**src/rtl/mmio_uart_tx_pkg.sv**
```systemverilog
// Shared types and constants for the memory-mapped UART transmitter.
//   tx_state_t       : serialiser FSM states
//   ST_*             : bit positions inside the status word
//   DEF_*_ADDR       : default register byte addresses
package uart_pkg;

  typedef enum logic [1:0] {
    IDLE,
    START,
    DATA,
    STOP
  } tx_state_t;

  localparam int unsigned ST_BUSY  = 0;
  localparam int unsigned ST_EMPTY = 1;
  localparam int unsigned ST_FULL  = 2;
  localparam int unsigned ST_OVF   = 3;

  localparam logic [31:0] DEF_TX_ADDR     = 32'h0000_4000;
  localparam logic [31:0] DEF_STATUS_ADDR = 32'h0000_4004;

endpackage

```
**src/rtl/mmio_uart_tx_if.sv**
```systemverilog
// Core data-store bus as seen by the UART transmitter.
//   mem_write  : store strobe, one cycle per store
//   data_addr  : store/load byte address
//   write_data : store data
//   rd_data    : combinational read data returned by the peripheral
// master = core side, slave = peripheral side.
interface mmio_uart_tx_if #(
  parameter int unsigned DATA_WIDTH = 32
);
  logic                  mem_write;
  logic [DATA_WIDTH-1:0] data_addr;
  logic [DATA_WIDTH-1:0] write_data;
  logic [DATA_WIDTH-1:0] rd_data;

  modport master (output mem_write, data_addr, write_data, input rd_data);
  modport slave  (input mem_write, data_addr, write_data, output rd_data);
endinterface

```
**src/rtl/sync_fifo.sv**
```systemverilog
// Single-clock FIFO with pointer-compare full/empty flags.
//   clk, reset : clock, asynchronous active-low reset
//   push, din  : write strobe and data (caller must not push when full
//                unless popping in the same cycle)
//   pop, dout  : read strobe and head-of-queue data (dout is valid while
//                !empty; caller must not pop when empty)
//   full,empty : occupancy flags
module sync_fifo #(
  parameter int unsigned WIDTH = 8,
  parameter int unsigned DEPTH = 8
) (
  input  logic             clk,
  input  logic             reset,
  input  logic             push,
  input  logic [WIDTH-1:0] din,
  input  logic             pop,
  output logic [WIDTH-1:0] dout,
  output logic             full,
  output logic             empty
);

  localparam int unsigned AW = $clog2(DEPTH);
  localparam logic [AW:0] PTR_ONE = (AW+1)'(1);

  logic [WIDTH-1:0] mem [DEPTH];
  logic [AW:0]      wr_ptr;
  logic [AW:0]      rd_ptr;

  always_ff @(posedge clk or negedge reset) begin
    if (!reset) begin
      wr_ptr <= '0;
      rd_ptr <= '0;
    end else begin
      if (push) wr_ptr <= wr_ptr + PTR_ONE;
      if (pop)  rd_ptr <= rd_ptr + PTR_ONE;
    end
  end

  // Storage needs no reset: the pointers alone define which entries are live.
  always_ff @(posedge clk) begin
    if (push) mem[wr_ptr[AW-1:0]] <= din;
  end

  assign dout  = mem[rd_ptr[AW-1:0]];
  assign empty = (wr_ptr == rd_ptr);
  assign full  = (wr_ptr[AW] != rd_ptr[AW]) && (wr_ptr[AW-1:0] == rd_ptr[AW-1:0]);

endmodule

```
**src/rtl/mmio_uart_tx.sv**
```systemverilog
// Memory-mapped 8N1 UART transmitter on the core's store bus.
//   clk, reset : clock, asynchronous active-low reset
//   bus        : store bus (slave); stores to TX_ADDR queue a byte, stores
//                to STATUS_ADDR with bit3 set clear overflow, reads of
//                STATUS_ADDR return {overflow, full, empty, busy}
//   uart_tx    : serial line, idle high
//   tx_busy    : serialiser not idle
//   overflow   : sticky, a byte was dropped on a full FIFO
module mmio_uart_tx
  import uart_pkg::*;
#(
  parameter int unsigned           DATA_WIDTH   = 32,
  parameter logic [DATA_WIDTH-1:0] TX_ADDR      = DATA_WIDTH'(DEF_TX_ADDR),
  parameter logic [DATA_WIDTH-1:0] STATUS_ADDR  = DATA_WIDTH'(DEF_STATUS_ADDR),
  parameter int unsigned           FIFO_DEPTH   = 8,
  parameter int unsigned           CLKS_PER_BIT = 434
) (
  input  logic                clk,
  input  logic                reset,
  mmio_uart_tx_if.slave       bus,
  output logic                uart_tx,
  output logic                tx_busy,
  output logic                overflow
);

  localparam int unsigned      CNT_W   = $clog2(CLKS_PER_BIT);
  localparam logic [CNT_W-1:0] CNT_MAX = CNT_W'(CLKS_PER_BIT - 1);

  tx_state_t        state;
  logic [CNT_W-1:0] cnt;
  logic [2:0]       bit_idx;
  logic [7:0]       shift;

  logic       push_req;
  logic       push;
  logic       pop;
  logic       ovf_clr;
  logic [7:0] fifo_dout;
  logic       fifo_full;
  logic       fifo_empty;

  assign push_req = bus.mem_write && (bus.data_addr == TX_ADDR);
  assign ovf_clr  = bus.mem_write && (bus.data_addr == STATUS_ADDR) && bus.write_data[ST_OVF];
  assign pop      = (state == IDLE) && !fifo_empty;
  // A full FIFO still accepts a byte when the FSM frees a slot this cycle.
  assign push     = push_req && (!fifo_full || pop);
  assign tx_busy  = (state != IDLE);

  sync_fifo #(
    .WIDTH (8),
    .DEPTH (FIFO_DEPTH)
  ) u_fifo (
    .clk   (clk),
    .reset (reset),
    .push  (push),
    .din   (bus.write_data[7:0]),
    .pop   (pop),
    .dout  (fifo_dout),
    .full  (fifo_full),
    .empty (fifo_empty)
  );

  always_comb begin
    bus.rd_data = '0;
    if (bus.data_addr == STATUS_ADDR) begin
      bus.rd_data[ST_BUSY]  = tx_busy;
      bus.rd_data[ST_EMPTY] = fifo_empty;
      bus.rd_data[ST_FULL]  = fifo_full;
      bus.rd_data[ST_OVF]   = overflow;
    end
  end

  // Set has priority over clear when both happen in one cycle.
  always_ff @(posedge clk or negedge reset) begin
    if (!reset) begin
      overflow <= 1'b0;
    end else if (push_req && !push) begin
      overflow <= 1'b1;
    end else if (ovf_clr) begin
      overflow <= 1'b0;
    end
  end

  always_ff @(posedge clk or negedge reset) begin
    if (!reset) begin
      state   <= IDLE;
      cnt     <= '0;
      bit_idx <= '0;
      shift   <= '0;
      uart_tx <= 1'b1;
    end else begin
      case (state)
        IDLE: begin
          uart_tx <= 1'b1;
          if (!fifo_empty) begin
            shift   <= fifo_dout;
            uart_tx <= 1'b0;
            cnt     <= '0;
            state   <= START;
          end
        end
        START: begin
          if (cnt == CNT_MAX) begin
            cnt     <= '0;
            bit_idx <= '0;
            uart_tx <= shift[0];
            state   <= DATA;
          end else begin
            cnt <= cnt + 1'b1;
          end
        end
        DATA: begin
          if (cnt == CNT_MAX) begin
            cnt <= '0;
            if (bit_idx == 3'd7) begin
              uart_tx <= 1'b1;
              state   <= STOP;
            end else begin
              bit_idx <= bit_idx + 1'b1;
              shift   <= {1'b0, shift[7:1]};
              uart_tx <= shift[1];
            end
          end else begin
            cnt <= cnt + 1'b1;
          end
        end
        STOP: begin
          if (cnt == CNT_MAX) begin
            cnt   <= '0;
            state <= IDLE;
          end else begin
            cnt <= cnt + 1'b1;
          end
        end
        default: state <= IDLE;
      endcase
    end
  end

endmodule

```
**src/flat_wrapper.sv**
```systemverilog
// flat-port wrapper written by rule: the top's interface ports become plain ports
module mmio_uart_tx_flat import uart_pkg::*;
#(
  parameter int unsigned           DATA_WIDTH   = 32,
  parameter logic [DATA_WIDTH-1:0] TX_ADDR      = DATA_WIDTH'(DEF_TX_ADDR),
  parameter logic [DATA_WIDTH-1:0] STATUS_ADDR  = DATA_WIDTH'(DEF_STATUS_ADDR),
  parameter int unsigned           FIFO_DEPTH   = 8,
  parameter int unsigned           CLKS_PER_BIT = 434
)
  (clk, reset, uart_tx, tx_busy, overflow, bus_mem_write, bus_data_addr, bus_write_data, bus_rd_data);
  mmio_uart_tx_if #(.DATA_WIDTH(DATA_WIDTH)) bus_i ();
  input  logic clk;
  input  logic reset;
  output logic uart_tx;
  output logic tx_busy;
  output logic overflow;
  input wire logic [$bits(bus_i.mem_write)-1:0] bus_mem_write;
  input wire logic [$bits(bus_i.data_addr)-1:0] bus_data_addr;
  input wire logic [$bits(bus_i.write_data)-1:0] bus_write_data;
  output wire logic [$bits(bus_i.rd_data)-1:0] bus_rd_data;
  assign bus_i.mem_write = bus_mem_write;
  assign bus_i.data_addr = bus_data_addr;
  assign bus_i.write_data = bus_write_data;
  assign bus_rd_data = bus_i.rd_data;
  mmio_uart_tx #(.DATA_WIDTH(DATA_WIDTH), .TX_ADDR(TX_ADDR), .STATUS_ADDR(STATUS_ADDR), .FIFO_DEPTH(FIFO_DEPTH), .CLKS_PER_BIT(CLKS_PER_BIT)) u_core (.clk(clk), .reset(reset), .bus(bus_i), .uart_tx(uart_tx), .tx_busy(tx_busy), .overflow(overflow));
endmodule
```
**config.mk**
```make
export PLATFORM = asap7
export DESIGN_NAME = mmio_uart_tx_flat
export DESIGN_NICKNAME = d
export VERILOG_FILES = /design/src/rtl/mmio_uart_tx_pkg.sv /design/src/rtl/mmio_uart_tx_if.sv /design/src/rtl/sync_fifo.sv /design/src/rtl/mmio_uart_tx.sv /design/src/flat_wrapper.sv
export SDC_FILE = /design/constraint.sdc
export NUM_CORES = 1
export LEC_CHECK = 0
export ABC_CLOCK_PERIOD_IN_PS = 325
export BUFFER_PORTS_ARGS = -buffer_cell BUFx2_ASAP7_75t_R
export CORE_MARGIN = 1
export CORE_UTILIZATION = 50
export CORNER = TC
export DETAILED_ROUTE_END_ITERATION = 6
export GPL_ROUTABILITY_DRIVEN = 0
export HOLD_SLACK_MARGIN = 5.0
export PLACE_DENSITY = 0.76
export SLEW_MARGIN = 25
export SYNTH_ARGS = -nofsm -noshare
export SYNTH_HDL_FRONTEND = slang
export SYNTH_SLANG_ARGS = --single-unit
export TNS_END_PERCENT = 100
```
**constraint.sdc**
```tcl
# times in ps, capacitances in fF
create_clock -name clk -period 325 [get_ports clk]
set_clock_uncertainty 15 [all_clocks]
set_input_delay 16.25 -clock clk [delete_from_list [all_inputs] [get_ports clk]]
set_output_delay 16.25 -clock clk [all_outputs]
set_load 2 [all_outputs]
```
# Word level (Yosys, flattened, before mapping)
# Memories as Yosys holds them, arrays and structs flattened.
# Cells that the tools add are included.
# W data, S select, Z words.
[classes]
n_addsub = 4
n_eq_ne = 16
n_mux = 27
reduce_logical = 22
[ops]
columns = ["cell", "n"]
rows = [
  ["$eq A32 B15 Y1 const B", 2],
  ["$mux W8", 3],
  ["$mux W9", 2],
  ["$pmux W9 S2", 1],
  ["$pmux W8 S2", 1],
  ["$mux W2", 5],
  ["$add A9 B1 Y9 const B", 1],
  ["$eq A9 B9 Y1 const B", 1],
  ["$mux W3", 3],
  ["$add A4 B1 Y4 const B", 2],
  ["$mux W1", 8],
  ["$ne A2 B1 Y1 const B", 4],
  ["$pmux W2 S4", 1],
  ["$reduce_and A4 Y1", 2],
  ["$reduce_bool A2 Y1", 4],
  ["$logic_and A1 B1 Y1", 7],
  ["$pmux W3 S2", 1],
  ["$reduce_and A5 Y1", 1],
  ["$eq A2 B2 Y1 const B", 2],
  ["$eq A4 B4 Y1", 1],
  ["$mux W4", 1],
  ["$ne A2 B2 Y1 const B", 2],
  ["$add A3 B1 Y3 const B", 1],
  ["$eq A3 B3 Y1", 1],
  ["other kinds (10)", 12],
]
[word_totals]
ff_bits = 32
mem_bits_rw = 64
in_bits = 67
output_inout_bits = 35
wordCells = 78
mem_count = 1
[memory_table]
columns = ["name", "words", "word_bits", "rd", "rd_ports_with_merged_regs", "write_ports", "line_no", "text"]
rows = [
  ["u_core.u_fifo.mem", 8, 8, 1, 0, 1, "sync_fifo.sv:25", "logic [WIDTH-1:0] mem [DEPTH];"],
]

# Logic depth before layout (Yosys ltp)
# Gate-level depths: netlist of the first run.
[logic_depth]
word_depth = 8
mapped_depth = 9
mapped_depth_nobuf = 6

# By module
# From an unflattened synthesis of the first run, not the netlist that was laid out.
[hier_totals]
cells_unflattened = 580
hier_area_um2 = 76.632
[by_module_without_submodules]
columns = ["module", "n_inst", "cells_each", "area_each_um2", "seq_area_each_um2"]
rows = [
  ["sync_fifo", 1, 378, 50.870, 21.695],
  ["mmio_uart_tx", 1, 202, 25.763, 9.098],
]

# Least setup slack after synthesis of the first run
# No wires, ideal clock.
[synth_timing]
path_kind = "register to register"
start = "register u_core.u_fifo.wr_ptr[0]"
end = "register u_core.u_fifo.wr_ptr[3]"
setup_time_ps = 18.9
t_arrival_ps = 289.2
required_ps = 291.1
path_slack_ps = 1.9
path_stages_with_launch = 8
n_path_buf = 2
period_less_slack_ps = 323.1
path_cell_list = "DFFASRHQNx1 BUFx2 XNOR2x2 AND5x2 OR4x1 BUFx3 NOR2x2 XNOR2x2"
[synth_between]
elab_chain_len = 5
[synth_lines]
columns = ["item", "line_no", "text"]
rows = [
  ["start: declaration", "sync_fifo.sv:26", "logic [AW:0] wr_ptr;"],
  ["start signal: assignment", "sync_fifo.sv:34", "if (push) wr_ptr <= wr_ptr + PTR_ONE;"],
  ["$eq A4 B4 Y1 / $eq A3 B3 Y1 (equally long branches)", "sync_fifo.sv:45, sync_fifo.sv:46", ""],
  ["$logic_not A1 Y1 / $logic_and A1 B1 Y1 (equally long branches)", "mmio_uart_tx.sv:44, sync_fifo.sv:46", ""],
  ["$logic_and A1 B1 Y1 / $logic_not A1 Y1 (equally long branches)", "mmio_uart_tx.sv:44, mmio_uart_tx.sv:46", ""],
  ["$logic_or A1 B1 Y1", "mmio_uart_tx.sv:46", "assign push = push_req && (!fifo_full || pop);"],
  ["$logic_and A1 B1 Y1", "mmio_uart_tx.sv:46", ""],
]
# Several ways; a longest one is shown, not always the timed one.
# A chain may end at the register's enable or synchronous reset.

# Final worst setup path of the first run
[layout_timing]
start = "register u_core.u_fifo.rd_ptr[0]"
end = "register u_core.shift[4]"
[layout_between]
elab_chain_len = 3
[layout_lines]
columns = ["item", "line_no", "text"]
rows = [
  ["start: declaration", "sync_fifo.sv:27", "logic [AW:0] rd_ptr;"],
  ["start signal: assignment", "sync_fifo.sv:35", "if (pop) rd_ptr <= rd_ptr + PTR_ONE;"],
  ["$mem_v2 Z8 W8 / $eq A4 B4 Y1 (equally long branches)", "--", ""],
  ["$mux W8 / $ne A2 B2 Y1 (equally long branches)", "--", ""],
  ["$pmux W8 S2 / $reduce_and A4 Y1 (equally long branches)", "--", ""],
  ["end signal: assignment", "mmio_uart_tx.sv:96", "shift <= fifo_dout;"],
  ["end signal: assignment", "mmio_uart_tx.sv:120", "shift <= {1'b0, shift[7:1]};"],
  ["end: declaration", "mmio_uart_tx.sv:32", "logic [7:0] shift;"],
]
# Several ways; a longest one is shown, not always the timed one. The select of a mux whose other input is x is not followed.

==> flow_results.org, run 1 <==
** Run status
- The flow ran to the end, and the final reports show no timing, DRC or antenna violations.

** Power
- Static leakage :: 93.97 nW
- Maximum ir drop on the vdd rail :: 0.002011 V
- Total power for the finished layout comes to 0.5662 mW.
- Dividing total power by cell area gives a power density of 6133 mW/mm2.

** Cells and area
- Summing all non-filler instances in the final layout gives an area of 92.32 um2.
- The repair_antennas step left the layout with diodes totalling 0.
- In the final layout, the share of cells above drive strength 1 is 0.3734.
- The finished layout holds 874 standard cells, fillers aside.
- In the final layout, flip-flops and latches occupy 30.79 um2.
- Total area of multi-input combinational cells :: 41.23 um2
- At the end of the flow, the number of nets in the layout was 845.
- After filler insertion, the fill cell instance count of the layout stands at 830.
- Compared with the post-synthesis result, the final layout area differs by 14.59%.

** Worst setup path
- R2R Path End :: u_core.shift[4]
- Worst Reg-to-Reg Cells :: 7
- Across all register-to-register paths, the minimum setup slack is 8 ps.
- The slowest stage of the critical path belongs to the cell DFFASRHQNx1_ASAP7_75t_R.
- Largest fanout of any net on the critical path :: 43
- The most critical setup path has its endpoint at u_core.shift[4].
- At the worst endpoint, the arrival time is 365 ps.
- Nature of the critical path endpoint :: register
- Origin of the critical flop-to-flop path :: u_core.u_fifo.rd_ptr[0]
- Worst setup path class :: reg2reg
- First element of the critical path :: u_core.u_fifo.rd_ptr[0]
- Data on the critical path is required at its endpoint by 373 ps.
- The signal on the critical path passes through BUFx3, BUFx6f, NAND2x1, OA211x2, AO21x1, OA31x2, OA21x2.
- STA classifies the critical path startpoint as a register.
- Worst stage delay on the critical path :: 71 ps

** Detailed routing
- Highest metal layer used by the detailed router :: M5
- For this run, design rule violations remaining after detail routing come to 0.
- Pre-antenna DRT Iters :: 4
- For this block, the routed nets add up to 1678 um of wire.
- In this run, the number of DRC markers left after iteration 0 of detailed routing was 186.
- Wire length on M3 :: 813 um
- Wirelength per Cell :: 1.920 um
- WL M2 :: 626 um
- In the routed layout, each cell is associated on average with a via count of 6.999.
- Summed over all nets, wire length on M4 after detailed routing comes to 148 um.
- Number of vias in the routed layout :: 6117
- DRT antenna net count :: 0

** Placed design
- Number of input and output port buffers inserted :: 49
- Number of placed instances with taps included :: 824
- DP Wirelength :: 1234 um
- In this run the cell area measured after placement is 87.49 um2.

** Job
- Across the run, the number of max-cap violations was 0.

** Min path
- Type of the worst min-delay path :: in2reg

** Clocking
- The clock drives 96 sinks.
- The clock passes through at most 2 buffers.
- H-tree lvl count :: 3
- Root Buffer Master :: BUFx4_ASAP7_75t_R
- The number of clock buffers added by TritonCTS is 9.
- Clock latency on the worst-skew pair, taken at its later pin, is 70 ps.
- Clock-pin slew was measured on the worst setup and hold paths at 32 ps.
- TritonCTS built the clock tree.

** Timing
- At the pin with the least slew margin, the transition time is 142.7 ps.
- Dividing the final minimum period by the clock period gives 0.9756.
- Max-slew violation total from the final report :: 0
- Max-slew headroom :: 0.5542
- Number of endpoints failing setup at the final stage :: 0
- The final number of hold-violating endpoints came to 0.
- Top achievable clock speed :: 3.154 GHz
- Final period demand of the worst path :: 317.1 ps
- Adding up every negative setup slack in the final design gives 0 ps.

** Yosys
- Of all cell types, the one taking the most synthesized area is DFFHQNx1_ASAP7_75t_R.
- Synthesis produced a netlist whose cell count is 655.
- In the synthesized netlist the async set-or-reset flop fraction comes to 0.3333.
- The mapped netlist covers 80.57 um2.
- Synth Area per Inst :: 0.1230 um2
- The fraction of the mapped netlist area in compound gates was 0.2816.
- Yosys attributes the largest share of cell area to DFFHQNx1_ASAP7_75t_R (23%), DFFASRHQNx1_ASAP7_75t_R (15%), OA21x2_ASAP7_75t_R (12%).
- In the synthesized netlist the dominant register cell turns out to be DFFHQNx1_ASAP7_75t_R.
- By instance count, the leading cell after synthesis is INVx1_ASAP7_75t_R.
- Distinct cells, synth :: 38
- Post-synthesis xor/xnor area fraction :: 0.03185
- Area share of and/or/nand/nor cells after synthesis :: 0.1967
- Top cell types by occurrence after synthesis :: INVx1_ASAP7_75t_R (94), OA21x2_ASAP7_75t_R (93), AO21x1_ASAP7_75t_R (90)
- The synthesized design contains 96 register bits.
- Seq/Total Area, Yosys :: 0.3822
- Of the total synthesized cell area, the portion taken by full adders, half adders and majority gates is 0.001629.
- After synthesis, the largest family of logic cells by area is compound AO/OA/AOI/OAI gates.
- The share of synthesized area in the top cell type comes to 0.2316.
- Yosys warning count :: 1

** Global route
- The first global-routing pass estimated 2676 um of wire.
- Maximum number of pins on one net before global-route repair :: 49
- Remaining global-route overflow :: 0
- Vias in the first global route :: 5702
- In the global route stage, overall resource usage came out at 0.09685.

** Die
- Y dimension of the die :: 14.69 um
- Row generation in the floorplan step produced 46 rows.
- The die covers 215.9 um2.
- Initial cell density of the core :: 0.5134
- Pin placement for this block handled 102 I/O pins.
- From left edge to right edge, the die measures 14.69 um.
- Placeable core region :: 156.9 um2
[metrics by stage]
step	setup slack, ps	hold slack (ps)	util
after floorplan	1.896	-25.42	-
after global placement	5.842	30.71	0.5575
after detailed placement	4.680	30.97	0.5575
after CTS	3.291	8.954	0.5851
after global routing	-1.436	8.640	0.5883
final	7.940	10.63	0.5883
[worst min-delay path by stage]
stage               cells after the start                       to           from
global placement                        1            u_core.cnt[1]          reset
detailed placement                      1            u_core.cnt[1]          reset
global route                            5  u_core.u_fifo.wr_ptr[0]  bus_mem_write
floorplan                               0           u_core.uart_tx          reset
CTS                                     5  u_core.u_fifo.wr_ptr[0]  bus_mem_write
finish                                  5  u_core.u_fifo.wr_ptr[0]  bus_mem_write
[routing by layer]
metal,global-route usage,vias to the layer above
M1,-,2394
M2,0.2209,3302
M3,0.1896,339
M4,0.02178,82
M5,0.04189,0
M6,0,0
M7,0,-
[registers in the layout, indices dropped and copies added, names as in the netlist]
register              count
u_core.cnt                9
u_core.u_fifo.rd_ptr      4
u_core.bit_idx            3
u_core.uart_tx            1
u_core.u_fifo.wr_ptr      4
u_core.state              2
u_core.overflow           1
u_core.u_fifo.mem        64
u_core.shift              8
[cells by family after synthesis]
| logic type | after synthesis |
|---|---|
| and+or+nand+nor | 167 |
| buffers and inverters | 150 |
| adders and majority gates | 1 |
| other | 2 |
| AOI/OAI and AO/OA | 223 |
| xor gates and xnor gates | 16 |
| DFF | 96 |
[report_power, final]
| part | internal [mW] | leakage, nW | switching (mW) |
|---|---|---|---|
| combinational | 0.0135 | 72.4 | 0.0215 |
| sequential | 0.302 | 19.0 | 0.000000000170 |
| clock | 0.0922 | 2.53 | 0.137 |
| total | 0.408 | 94.0 | 0.158 |
[worst max-delay path: cells and delay by family (launching register included)]
family / cells / cell delay [ps]
AO/OA/AOI/OAI: 4 / 114
buffers and inverters: 2 / 81
flip-flops: 1 / 71
AND/OR/NAND/NOR: 1 / 18
[cell type report]
| class | instances | share of cell area |
|---|---|---|
| Multi-Input combinational cell | 407 | 0.4466 |
| Sequential cell | 96 | 0.3335 |
| Timing Repair Buffer | 109 | 0.09397 |
| Inverter | 95 | 0.04517 |
| Tap cell | 92 | 0.02906 |
| Tie cell | 60 | 0.02843 |
| Clock buffer | 10 | 0.01469 |
| Clock inverter | 5 | 0.008528 |
[layout by cell type, fill, tap and decap left out, types with 3 or more instances in the layout]
master                   count
OR5x1_ASAP7_75t_R            7
AND5x1_ASAP7_75t_R           5
AND2x2_ASAP7_75t_R          11
OR3x1_ASAP7_75t_R           22
TIEHIx1_ASAP7_75t_R         32
BUFx3_ASAP7_75t_R           26
BUFx4_ASAP7_75t_R            9
OA31x2_ASAP7_75t_R           5
DFFASRHQNx1_ASAP7_75t_R     32
OAI21x1_ASAP7_75t_R          7
AO21x1_ASAP7_75t_R          90
XOR2x2_ASAP7_75t_R           4
BUFx6f_ASAP7_75t_R           3
XNOR2x2_ASAP7_75t_R         12
OA21x2_ASAP7_75t_R          93
OR4x1_ASAP7_75t_R           19
OA211x2_ASAP7_75t_R         23
NAND2x1_ASAP7_75t_R         45
NOR2x1_ASAP7_75t_R          21
OR2x2_ASAP7_75t_R            8
AND3x1_ASAP7_75t_R          17
BUFx2_ASAP7_75t_R           79
INVx1_ASAP7_75t_R           94
TIELOx1_ASAP7_75t_R         28
DFFHQNx1_ASAP7_75t_R        64
OR4x2_ASAP7_75t_R            6
[repair_timing]
action	in CTS	in global routing
setup buffers	0	5
hold buffers	30	0
endpoints found under the setup margin	0	4
endpoints found under the hold margin	99	0
resized for setup	0	1
No activity file was read; power rests on OpenSTA's default activity.
==> run 2, diff against run 1 <==
--- a/config.mk
+++ b/config.mk
@@ -5,14 +5,16 @@
 export SDC_FILE = /design/constraint.sdc
 export NUM_CORES = 1
 export LEC_CHECK = 0
-export ABC_CLOCK_PERIOD_IN_PS = 325
+export ABC_CLOCK_PERIOD_IN_PS = 280
 export BUFFER_PORTS_ARGS = -buffer_cell BUFx2_ASAP7_75t_R
+export CORE_ASPECT_RATIO = 0.6
 export CORE_MARGIN = 1
 export CORE_UTILIZATION = 50
 export CORNER = TC
 export DETAILED_ROUTE_END_ITERATION = 6
 export GPL_ROUTABILITY_DRIVEN = 0
 export HOLD_SLACK_MARGIN = 5.0
+export MAX_ROUTING_LAYER = M5
 export PLACE_DENSITY = 0.76
 export SLEW_MARGIN = 25
 export SYNTH_ARGS = -nofsm -noshare
==> constraint.sdc (replaced) <==
# times in ps, capacitances in fF
create_clock -name clk -period 280 [get_ports clk]
set_clock_uncertainty 15 [all_clocks]
set_input_delay 14 -clock clk [delete_from_list [all_inputs] [get_ports clk]]
set_output_delay 14 -clock clk [all_outputs]
set_load 2 [all_outputs]
==> run 2 against run 1 <==
  * The run now ends with negative setup slack unresolved
  * Critical path depth stayed put
  * Setup slack got worse by 37 ps
  * Clock-buffer cell count down 1
  * Non-clock buffer count rose by 51
  * Design area grew 6.3%
  * Power rose by 13%
  * Sequential power grew 16%
==> flow_results.org, run 2 (synthesized netlist as in run 1, its figures left out) <==
** Die
- Y dimension of the die :: 11.83 um (-19%)
- Number of rows in the core area :: 36 (-22%)
- The initial core utilization came to 0.5083 (-0.005101).
- The area enclosed by the die boundary is 217.6 um2 (+0.76%).
- The I/O pin count was 102 (unchanged).
- The core box area came to 158.5 um2 (+1.0%).
- The die width is 18.39 um (+25%).

** Cells and area
- Total area of multi-input combinational cells :: 42.02 um2 (+1.9%)
- Total Nets Final :: 898 (+6.3%)
- Number of flip-flops in the largest register :: 64 (unchanged)
- Leading cell types in the layout, fill and taps excluded :: INVx1_ASAP7_75t_R (93), OA21x2_ASAP7_75t_R (93), AO21x1_ASAP7_75t_R (89), BUFx2_ASAP7_75t_R (78)
- Number of non-filler instances in the completed layout :: 908 (+3.9%)
- The area taken by flip-flops and latches is 30.79 um2 (unchanged).
- The fraction of final layout cells with drive strength greater than 1 came to 0.4222 (+0.04885).
- Filler cell count :: 840 (+1.2%)
- The number of antenna diodes was 0 (unchanged).
- Relative to the synthesized area, the layout overhead comes to 21.77%.

** Detailed routing
- The detailed-router iteration count before antenna repair was 4 (unchanged).
- Wire length on M3 :: 775 um (-4.7%)
- The routed wirelength normalized by instance count is 2.112 um (+10%).
- Number of vias in the routed layout :: 6469 (+5.8%)
- Highest metal layer used by the detailed router :: M5
- Initial drt markers :: 155 (-17%)
- Number of vias per cell after detailed routing :: 7.124 (+1.8%)
- Total detailed-routing wirelength :: 1918 um (+14%)
- Routed M4 length :: 307 um (+110%)
- Final routed DRC violation total :: 0 (unchanged)
- The residual antenna-violating net count after detailed routing came to 0 (unchanged).
- The M2 layer wirelength in the final routing came to 807 um (+29%).

** Timing
- The headroom to the max-slew limit was 0.5178 (-0.03639).
- Final period demand of the worst path :: 308.9 ps (-8.171 ps)
- Number of endpoints failing setup at the final stage :: 87 (+87)
- Measured slew at the worst slew-check pin :: 154.3 ps (+11.64 ps)
- The post-route fraction of the period consumed by the critical path is 1.103 (+0.1276).
- Max-slew violation total from the final report :: 0 (unchanged)
- Top achievable clock speed :: 3.237 GHz (+2.6%)
- Hold Fails Final Rpt :: 0 (unchanged)
- The setup TNS is -1839 ps (-1839 ps).
- Setup repair after global routing could not meet its margin everywhere.
- The final setup slack of the worst path was -28.89 ps (-36.83 ps).

** Clocking
- CTS Sinks :: 96 (unchanged)
- The tree is rooted in a BUFx4_ASAP7_75t_R.
- CTS tree :: built
- The number of buffers on the longest clock path came to 2 (unchanged).
- Clock transition time at the flip-flop clock pins of the worst setup and hold paths :: 34 ps (+2 ps)
- Num CTS Buffers :: 9 (unchanged)
- H-tree lvl count :: 3 (unchanged)
- Clock network latency to the later pin of the worst-skew pair :: 70 ps (about the same)

** Power
- The net switching power is 0.1947 mW (+23%).
- The switching part of the total is 0.3031 (+0.02385).
- The maximum ir drop on the vdd rail came to 0.002856 V (+42%).
- Relative contribution of the clock network to total power :: 0.384 (-0.020)
- The power per cell area is 6548 mW/mm2 (+6.8%).
- The cell-internal power is 0.4476 mW (+9.7%).
- Static leakage :: 107.4 nW (+14%)
- The sequential share of power is 0.546 (+0.012).
- The share of power burned in combinational logic was 0.070 (+0.008).

** Worst setup path
- The buffer and inverter count on the worst path came to 3 (+1).
- The worst setup path is captured at a register.
- Worst stage delay on the critical path :: 71 ps (about the same)
- Top cell family by delay on the critical path :: compound AO/OA/AOI/OAI gates
- On the critical path, the stage with the largest delay is an instance of DFFASRHQNx1_ASAP7_75t_R.
- Worst setup path class :: reg2reg
- The arrival time of data at the critical path endpoint is 359 ps (-6 ps).
- The data required time of the worst path is 330 ps (-43 ps).
- Walking the worst path, the cells encountered are BUFx3, BUFx3, INVx2, OA211x2, OR4x1, OA211x2, OA21x2.
- Largest fanout of any net on the critical path :: 10 (-77%)
- The worst setup path is launched from a register.

** Job
- Number of max-capacitance violations reported :: 0 (unchanged)

** Global route
- Vias in the first global route :: 5785 (+1.5%)
- Maximum number of pins on one net before global-route repair :: 33 (-33%)
- Combined global-route utilization of all metal layers :: 0.1367 (+0.03984)
- Remaining global-route overflow :: 0 (unchanged)
- Wire length of the first global-routing pass :: 2919 um (+9.1%)

** Placed design
- DP Wirelength :: 1405 um (+14%)
- Number of input and output port buffers inserted :: 49 (unchanged)
- Number of placed instances with taps included :: 842 (+2.2%)

** Run status
- The flow ran to the end, but the final reports show violations.
- Failing checks :: negative setup slack

** Min path
- Type of the worst min-delay path :: in2async
run 2: worst paths after layout:
kind                                               from                       to  slack (ps)  cells past startpoint
max in group asynchronous                         reset           u_core.uart_tx         163                      5
min in group clk                      bus_write_data[6]  u_core.u_fifo.mem[7][6]          12                      5
worst min-delay path                              reset            u_core.cnt[6]           6                      5
worst min register to register        u_core.bit_idx[2]        u_core.bit_idx[2]          49                      1
worst max-delay path            u_core.u_fifo.rd_ptr[0]          u_core.shift[0]         -29                      7
worst max register to register  u_core.u_fifo.rd_ptr[0]          u_core.shift[0]         -29                      7
run 2: tightest hold or removal path: stages:
cell and delay (ps):
BUFx2_ASAP7_75t_R 13, BUFx2_ASAP7_75t_R 15, BUFx2_ASAP7_75t_R 15, BUFx2_ASAP7_75t_R 16, BUFx2_ASAP7_75t_R 58
run 2: repair_timing:
item | CTS | global route
pin swaps | 19 | 19
cloned | 4 | 1
resized for setup | 24 | 6
setup buffers | 4 | 11
hold endpoints to repair | 99 | 0
setup endpoints to repair | 87 | 91
hold buffers | 30 | 0
run 2: power by group through the flow:
stage,logic [mW],registers [mW],clock network (mW)
after floorplan,0.0195,0.366,0
after global placement,0.0364,0.366,0
after detailed placement,0.0366,0.366,0
after CTS,0.0441,0.351,0.247
after global routing,0.0475,0.351,0.258
final,0.0447,0.351,0.247
run 2: cell type report:
type / count / area share
multi-input combinational: 409 / 0.4283
clock buffer: 9 / 0.009362
sequential: 96 / 0.3139
timing repair buffer: 160 / 0.1427
tap: 72 / 0.02140
inverter: 95 / 0.04265
clock inverter: 7 / 0.01501
tie: 60 / 0.02675
run 2: metrics by stage:
stage	area (um2)	util	setup WS (ps)	power, mW	hold WS [ps]
after detailed placement	90.73	0.5724	-31.25	0.4028	29.50
after global routing	98.11	0.6189	-33.80	0.6565	11.85
after floorplan	84.02	-	-28.99	0.3857	-27.67
after CTS	96.69	0.6100	-26.42	0.6421	9.801
after global placement	90.73	0.5724	-28.38	0.4025	29.22
final	98.11	0.6189	-28.89	0.6424	5.557
run 2: per-layer routing:
metal,vias to the layer above,global-route usage
M1,2503,-
M6,0,-
M3,528,0.1734
M4,31,0.03609
M2,3407,0.2897
M5,0,0.01696
M7,-,-
